--- config.mk ---
export PLATFORM = ihp-sg13g2
export DESIGN_NAME = video_timing_gen
export DESIGN_NICKNAME = d
export VERILOG_FILES = /design/src/rtl/video_timing_gen.sv
export SDC_FILE = /design/constraint.sdc
export NUM_CORES = 1
export LEC_CHECK = 0
export BUFFER_PORTS_ARGS = -buffer_cell sg13g2_buf_2
export CAP_MARGIN = 20
export CORE_ASPECT_RATIO = 0.5
export CORE_UTILIZATION = 40
export CTS_CLUSTER_DIAMETER = 100
export DETAILED_ROUTE_END_ITERATION = 10
export SETUP_SLACK_MARGIN = 0.3
export SLEW_MARGIN = 25
export SYNTH_ARGS = -nofsm -noshare
export SYNTH_HDL_FRONTEND = slang
export SYNTH_SLANG_ARGS = --single-unit
--- constraint.sdc ---
create_clock -name clk -period 3.45 [get_ports clk]
set_input_delay 0.1725 -clock clk [delete_from_list [all_inputs] [get_ports clk]]
set_output_delay 0.1725 -clock clk [all_outputs]
set_load 0.01 [all_outputs]
--- src/rtl/video_timing_gen.sv ---
// Synthetic raster source: programmable h/v timing with four selectable test patterns.
// All outputs are registered one clock after the counter state they describe.
module video_timing_gen #(
  parameter int unsigned COLORDEPTH = 8,
  parameter int unsigned H_ACTIVE   = 1600,
  parameter int unsigned H_FP       = 24,
  parameter int unsigned H_SYNC     = 72,
  parameter int unsigned H_BP       = 96,
  parameter int unsigned V_ACTIVE   = 900,
  parameter int unsigned V_FP       = 1,
  parameter int unsigned V_SYNC     = 3,
  parameter int unsigned V_BP       = 96,
  parameter int unsigned POL_HS     = 1,
  parameter int unsigned POL_VS     = 1,
  parameter int unsigned CHK_LOG2   = 5
) (
  input  logic                  clk,
  input  logic                  rst,
  input  logic                  en,
  input  logic [1:0]            pattern_i,
  output logic [COLORDEPTH-1:0] red_o,
  output logic [COLORDEPTH-1:0] green_o,
  output logic [COLORDEPTH-1:0] blue_o,
  output logic                  dv_o,
  output logic                  hs_o,
  output logic                  vs_o,
  output logic                  frame_start_o
);

  localparam int unsigned H_TOTAL = H_ACTIVE + H_FP + H_SYNC + H_BP;
  localparam int unsigned V_TOTAL = V_ACTIVE + V_FP + V_SYNC + V_BP;
  localparam int unsigned HW      = $clog2(H_TOTAL);
  localparam int unsigned VW      = $clog2(V_TOTAL);
  localparam int unsigned PW      = HW + 5;
  localparam int unsigned BAR_W   = H_ACTIVE / 8;
  localparam int unsigned SW      = (BAR_W > 1) ? $clog2(BAR_W) : 1;
  localparam logic        HS_IDLE = (POL_HS != 0) ? 1'b0 : 1'b1;
  localparam logic        VS_IDLE = (POL_VS != 0) ? 1'b0 : 1'b1;
  localparam logic [COLORDEPTH-1:0] MAX = '1;

  logic [HW-1:0]         h_cnt;
  logic [VW-1:0]         v_cnt;
  logic [HW-1:0]         pos;
  logic [1:0]            pattern_q;
  logic [SW-1:0]         seg_cnt;
  logic [2:0]            bar_idx;

  logic                  h_last, v_last, frame_first;
  logic                  dv_c, hs_c, vs_c, bar_on;
  logic [1:0]            pat_c;
  logic [PW-1:0]         h_ext, pos_ext, pos_p4;
  logic [HW-1:0]         pos_nxt;
  logic [COLORDEPTH-1:0] r_c, g_c, b_c;

  // Raster decode and pixel generation for the current counter position
  always_comb begin
    r_c         = '0;
    g_c         = '0;
    b_c         = '0;
    h_last      = (h_cnt == HW'(H_TOTAL - 1));
    v_last      = (v_cnt == VW'(V_TOTAL - 1));
    frame_first = (h_cnt == '0) && (v_cnt == '0);
    dv_c        = (h_cnt < HW'(H_ACTIVE)) && (v_cnt < VW'(V_ACTIVE));
    hs_c        = (h_cnt >= HW'(H_ACTIVE + H_FP)) && (h_cnt <= HW'(H_ACTIVE + H_FP + H_SYNC - 1));
    vs_c        = (v_cnt >= VW'(V_ACTIVE + V_FP)) && (v_cnt <= VW'(V_ACTIVE + V_FP + V_SYNC - 1));
    // The pattern sampled at frame start already applies to pixel (0,0)
    pat_c       = frame_first ? pattern_i : pattern_q;
    h_ext       = PW'(h_cnt);
    pos_ext     = PW'(pos);
    pos_p4      = pos_ext + PW'(4);
    pos_nxt     = (pos_p4 >= PW'(H_ACTIVE)) ? '0 : HW'(pos_p4);
    bar_on      = (h_ext >= pos_ext) && (h_ext < pos_ext + PW'(16));
    if (dv_c) begin
      case (pat_c)
        2'd0: begin
          r_c = bar_idx[1] ? '0 : MAX;
          g_c = bar_idx[2] ? '0 : MAX;
          b_c = bar_idx[0] ? '0 : MAX;
        end
        2'd1: begin
          r_c = COLORDEPTH'(h_cnt);
          g_c = COLORDEPTH'(h_cnt);
          b_c = COLORDEPTH'(h_cnt);
        end
        2'd2: begin
          if (h_cnt[CHK_LOG2] ^ v_cnt[CHK_LOG2]) begin
            r_c = MAX;
            g_c = MAX;
            b_c = MAX;
          end
        end
        default: begin
          if (bar_on) begin
            r_c = MAX;
            g_c = MAX;
            b_c = MAX;
          end
        end
      endcase
    end
  end

  // Counters, frame state and registered outputs
  always_ff @(posedge clk) begin
    if (rst) begin
      h_cnt         <= '0;
      v_cnt         <= '0;
      pos           <= '0;
      pattern_q     <= 2'd0;
      seg_cnt       <= '0;
      bar_idx       <= 3'd0;
      red_o         <= '0;
      green_o       <= '0;
      blue_o        <= '0;
      dv_o          <= 1'b0;
      hs_o          <= HS_IDLE;
      vs_o          <= VS_IDLE;
      frame_start_o <= 1'b0;
    end else if (en) begin
      red_o         <= r_c;
      green_o       <= g_c;
      blue_o        <= b_c;
      dv_o          <= dv_c;
      hs_o          <= hs_c ^ HS_IDLE;
      vs_o          <= vs_c ^ VS_IDLE;
      frame_start_o <= frame_first;
      if (frame_first) pattern_q <= pattern_i;
      if (h_last) begin
        h_cnt   <= '0;
        seg_cnt <= '0;
        bar_idx <= 3'd0;
        if (v_last) begin
          v_cnt <= '0;
          pos   <= pos_nxt;
        end else begin
          v_cnt <= v_cnt + VW'(1);
        end
      end else begin
        h_cnt <= h_cnt + HW'(1);
        // Bar index advances on a segment counter instead of dividing h_cnt
        if (seg_cnt == SW'(BAR_W - 1)) begin
          seg_cnt <= '0;
          bar_idx <= bar_idx + 3'd1;
        end else begin
          seg_cnt <= seg_cnt + SW'(1);
        end
      end
    end else begin
      red_o         <= '0;
      green_o       <= '0;
      blue_o        <= '0;
      dv_o          <= 1'b0;
      hs_o          <= HS_IDLE;
      vs_o          <= VS_IDLE;
      frame_start_o <= 1'b0;
    end
  end

endmodule
# Word level (Yosys, flattened, before mapping)
# Index checks and enable logic that the tools add are counted.
# op_classes
n_addsub	6
magnitude_cmp	9
n_eq_ne	5
muxes	16
bitwise_logic	3
n_reduce_logical	14
# ops
operator	n
$pmux 8 s3	3
$mux 8	7
$mux 11	2
$add 11x3->12 const B	1
$add 11x5->12 const B	1
$ge 12x11->1 const B	1
$lt 11x12->1	1
$add 11x1->11 const B	1
$eq 11x11->1 const B	1
$ge 11x11->1	1
$ge 11x11->1 const B	1
$le 11x11->1 const B	1
$logic_not 11->1	1
$lt 11x11->1 const B	1
$add 10x1->10 const B	1
$eq 10x10->1 const B	1
$ge 10x10->1 const B	1
$le 10x10->1 const B	1
$logic_not 10->1	1
$lt 10x10->1 const B	1
$mux 10	1
$add 8x1->8 const B	1
$eq 8x8->1 const B	1
$mux 3	2
13 further kinds	19
# word_totals
regBits	73
inputBits	5
out_inout_bits	28
elab_cells	66

# Logic depth before layout (Yosys ltp)
# depth
ltp_word	5
ltp_mapped	10
mapped_depth_nobuf	6

# Worst setup path before layout
# OpenSTA, ideal clock, no wires.
# synth_timing
path_type	reg-to-reg
from	register h_cnt[2]
to	register pos[7]
setup_time_ns	0.126
arrival_ns	1.258
required_ns	3.324
slack_ns	2.066
path_stages_with_launch	10
n_path_buf	3
synth_period_minus_slack_ns	1.384
path_cell_list	dfrbpq_1 buf_8 nand4_1 buf_4 nor4_2 nand4_1 buf_4 nor3_2 nand3b_1 a21oi_1
# synth_between
elab_chain_len	2
# synth_rtl
element	line_no	text
from (decl)	41	logic [HW-1:0] h_cnt;
from (signal assigned)	139	h_cnt <= h_cnt + HW'(1);
$eq 11x11->1	60	h_last = (h_cnt == HW'(H_TOTAL - 1));
$reduce_and 3->1 (no line)	--	
to (signal assigned)	134	pos <= pos_nxt;
to (decl)	43	logic [HW-1:0] pos;
# No other way between the ends.
# A chain may end at the register's enable or synchronous reset.

# Worst setup path after layout
# Same ends and word-level chain as after synthesis.

==> summary by stage <==
Critical path
The worst setup path is launched from a register. Walking the worst path, the cells encountered are nand4_1 > nor4_2 > nand4_1 > buf_1 > nor3_2 > nand3b_1 > a21oi_1. The maximum net fanout on the critical path is 8.

The type of the worst setup path is reg -> reg. The maximum cell stage delay along the critical path is roughly 430 ps. Data on the critical path arrives at its endpoint at 2320 ps. The number of buffers and inverters on the critical path is 1. STA puts the critical path data required time at around 3600 ps.

The cell with the largest stage delay on the worst path is sg13g2_nor4_2. The endpoint of the most critical register-to-register path is pos[7]. The most prevalent standard cell on the critical path is sg13g2_nand4_1.

The slack of the worst reg-to-reg path is 1300 ps. Grouping stages by cell kind, the critical path spends the most delay in simple AND/OR/NAND/NOR gates. The critical path endpoint category is a register. The startpoint of the lowest-slack register-to-register path is h_cnt[2]. The number of cell instances on the worst register-to-register path is 7.

Yosys
For this run, the number of Yosys warnings is 1. The cell count after synthesis is roughly 470. Synthesis instantiated 34 different standard cells from the library. After synthesis, flip-flops and latches occupy a little under half of the total area.

Ranked by total cell area, the synthesized netlist is headed by sg13g2_dfrbpq_1 (48%), sg13g2_a21oi_1 (7.5%), sg13g2_o21ai_1 (5.2%), sg13g2_nor2_1 (5.2%), sg13g2_xor2_1 (3.4%). The cell area that synthesis handed to floorplanning was ~7300 um^2. Synthesis inferred 71 register bits. The most used flip-flop cell after synthesis is sg13g2_dfrbpq_1.

After synthesis, the mean cell area works out to about 16 um^2. The largest area contributor in the netlist is sg13g2_dfrbpq_1. The area fraction of the dominant cell type after synthesis is a little under half.

STA
The final critical delay including setup and external delays is between 2000 and 2500 ps. Timing would allow up to approximately 0.46 GHz. At the pin with the least slew margin, the transition time is 401.6 ps. The final number of hold-violating endpoints was 0. The number of pins exceeding their max-slew limit in the final report is 0. Setup repair after global routing left no endpoint under its margin. The number of max-fanout violations in the final report was 1. For the final database, setup skew stands at around 5.6 ps. In this run the tightest slew margin relative to its limit is 83.98%. Setup total negative slack on the finished layout was measured at 0 ps. Setup violations remaining at the end of the flow were counted as 0. After layout, the worst path uses 62.42% of the clock period.

Layout
The finished cells cover between 8000 and 9000 um^2. The final cell count without fillers is about 580. 0 antenna diodes ended up in the layout.

For this run, the post-layout net count is between 500 and 600. In the final layout, the share of cells above drive strength 1 is a little under a tenth. The layout filler cell count is around 990. Compared with the post-synthesis result, the final layout area differs by 18.55%. The share of the core filled with cells in the final layout is approximately 50%.

Power
For this design the ratio of total power to cell area is 260.8 nW/um^2. The largest vdd supply drop is roughly 2.0 mV. For this design the static power due to leakage is 584.7 nW.

Drt
Summed over all layers, the routed wires come to ~12000 um. Once detail routing completed, the nets flagged for antenna violations numbered 0. The total via count after detailed routing is between 3000 and 4000. In the final routing, the length of wire on Metal2 measures 6310 um. For this block, the initial DRC count from the detailed router was 150. The count of unresolved DRC violations after routing is 0. The number of search-and-repair iterations in the first detailed-routing pass is 4.

The via count normalized by instance count is 5.540. The routed design uses 193 um of Metal4 wire. After detailed routing, the average wire length per cell comes to slightly above 20 um. Summed over all nets, wire length on Metal3 after detailed routing comes to about 5500 um.

Clocking
The post-cts gate resize count is 0. The number of sinks on the clock net is 71. At the later pin of the worst-skew pair, clock insertion delay measures ~300 ps. The number of clock buffers inserted by TritonCTS is 17. Counting along the longest clock path gives a buffer depth of 2. TritonCTS built the clock tree.

Clock-pin slew was measured on the worst setup and hold paths at about 30 ps. The CTS H-tree depth is 4. The clock tree root driver cell is sg13g2_buf_8.

Global route
The initial antenna violation count is 0. The number of global-route vias before repair is roughly 3200. The global-route total usage across every layer is 5.676%. The first global-routing pass estimated approximately 19000 um of wire. Global routing finished with a remaining overflow of 0. The pin count of the biggest net entering global routing is 17.

Run status
The checks that failed: max-fanout violations. The flow ran to the end, but the final reports show violations.

Hold path
The worst hold path begins at pattern_i[0]. The hold-critical path endpoint is pattern_q[0]. The tightest min-delay check is of the in -> reg type. The worst hold path was traced through 3 stages.

Floorplan
The core region is 17240 um^2. For this configuration, the core starts out at a cell density of between 40% and 50%. The flow inserted 0 tap cells. The floorplan step defined a die boundary enclosing around 30000 um^2. The number of rows in the core area is 24. The horizontal die dimension is roughly 230 um. 33 I/O pins were placed.

The die is 130.3 um tall.

Placement
Port buffering added 32 buffers. The instance area after placement is ~8000 um^2. The final RePlAce weighted congestion is ~0.44. The cell count after placement is around 550. The HPWL after detailed placement is roughly 9200 um.

Run
The max-capacitance violation count is 0.
==> where the power goes <==
part / internal (mW) / switching, mW
Combinational: 0.0352 / 0.0533
Clock: 0.701 / 0.287
Sequential: 1.16 / 0.00930
Total: 1.89 / 0.350
==> worst register-to-register path, stage by stage, from the launching register on <==
cell and delay [ps]:
sg13g2_dfrbpq_1 250, sg13g2_nand4_1 320, sg13g2_nor4_2 430, sg13g2_nand4_1 410
sg13g2_buf_1 240, sg13g2_nor3_2 160, sg13g2_nand3b_1 110, sg13g2_a21oi_1 90
==> per-stage QoR <==
step                setup slack, ps  hold slack [ps]  power (mW)
floorplan                      2066            278.3       1.235
global placement               1430            294.3       1.263
global route                   1057            56.82       2.311
detailed placement             1292            308.8       1.265
finish                         1296            64.45       2.244
CTS                            1288            52.38       2.263
==> sequential cells by signal (all words and copies together) (netlist names), 2 cells and up <==
register,count
red_o,8
pos,9
bar_idx,3
pattern_q,2
h_cnt,11
blue_o,8
green_o,8
v_cnt,10
seg_cnt,8
==> cells in the final DEF, fill, tap and decap left out, drive strengths merged, types with 14 or more instances in the layout <==
master	instances
o21ai	42
nand3	14
nor2	53
nor3	14
inv	23
tiehi	71
nand2b	16
a21oi	62
nand2	31
dfrbpq	71
xor2	17
buf	80
==> Yosys cell counts (8+ instances only) <==
cell type and instances:
sg13g2_xnor2_1 11, sg13g2_nand2b_1 16, sg13g2_a21oi_1 60, sg13g2_nor2_1 52, sg13g2_nor3_1 13, sg13g2_inv_1 14
sg13g2_o21ai_1 42, sg13g2_or2_1 8, sg13g2_buf_2 15, sg13g2_dfrbpq_1 71, sg13g2_nand2_1 31, sg13g2_and2_1 9
sg13g2_buf_4 8, sg13g2_xor2_1 17, sg13g2_nand3_1 14, sg13g2_nor2b_1 11, sg13g2_buf_1 20, sg13g2_nand4_1 8
==> layer usage <==
| layer | up-vias | share of wire, % | track usage, % |
|---|---|---|---|
| Metal1 | 1769 | - | - |
| Metal2 | 1399 | 53 | 13.78 |
| Metal3 | 34 | 46 | 9.352 |
| Metal4 | 0 | 1.6 | 0.04482 |
| Metal5 | - | 0 | 0 |
==> final cells by class <==
| type | instances | area (um^2) | area share [%] |
|---|---|---|---|
| Clock inverter | 9 | 48.99 | 0.5693 |
| Multi-Input combinational cell | 332 | 3206 | 37.25 |
| Clock buffer | 17 | 749.3 | 8.708 |
| Sequential cell | 71 | 3478 | 40.42 |
| Timing Repair Buffer | 64 | 531.6 | 6.178 |
| Inverter | 14 | 76.20 | 0.8855 |
| Tie cell | 71 | 515.3 | 5.988 |
==> worst max-delay path by stage <==
stage | from | end | slack, ps | cells after the start
2_1_floorplan | h_cnt[2] | pos[7] | 2070 | 9
3_3_place_gp | h_cnt[0] | pos[7] | 1430 | 7
3_5_place_dp | h_cnt[0] | pos[7] | 1290 | 7
4_1_cts | h_cnt[2] | pos[7] | 1290 | 7
5_1_grt | h_cnt[0] | pos[7] | 1060 | 7
6_report | h_cnt[2] | pos[7] | 1300 | 7
==> what timing repair did <==
item | CTS | global route
hold buffers | 1 | 0
hold endpoints to repair | 1 | 0
setup buffers | 0 | 0
==> cells by family (layout without fill, tap and decap cells) <==
group	count (synthesis)	after routing	synth area share [%]
compound gates	114	114	14.92
xor+xnor	28	28	5.599
buf+inv	61	104	7.823
flops	71	71	47.91
mux	2	2	0.4999
other cells	1	71	0.09998
simple gates	188	188	23.14
Note: power is estimated with default switching activity, not from simulation.
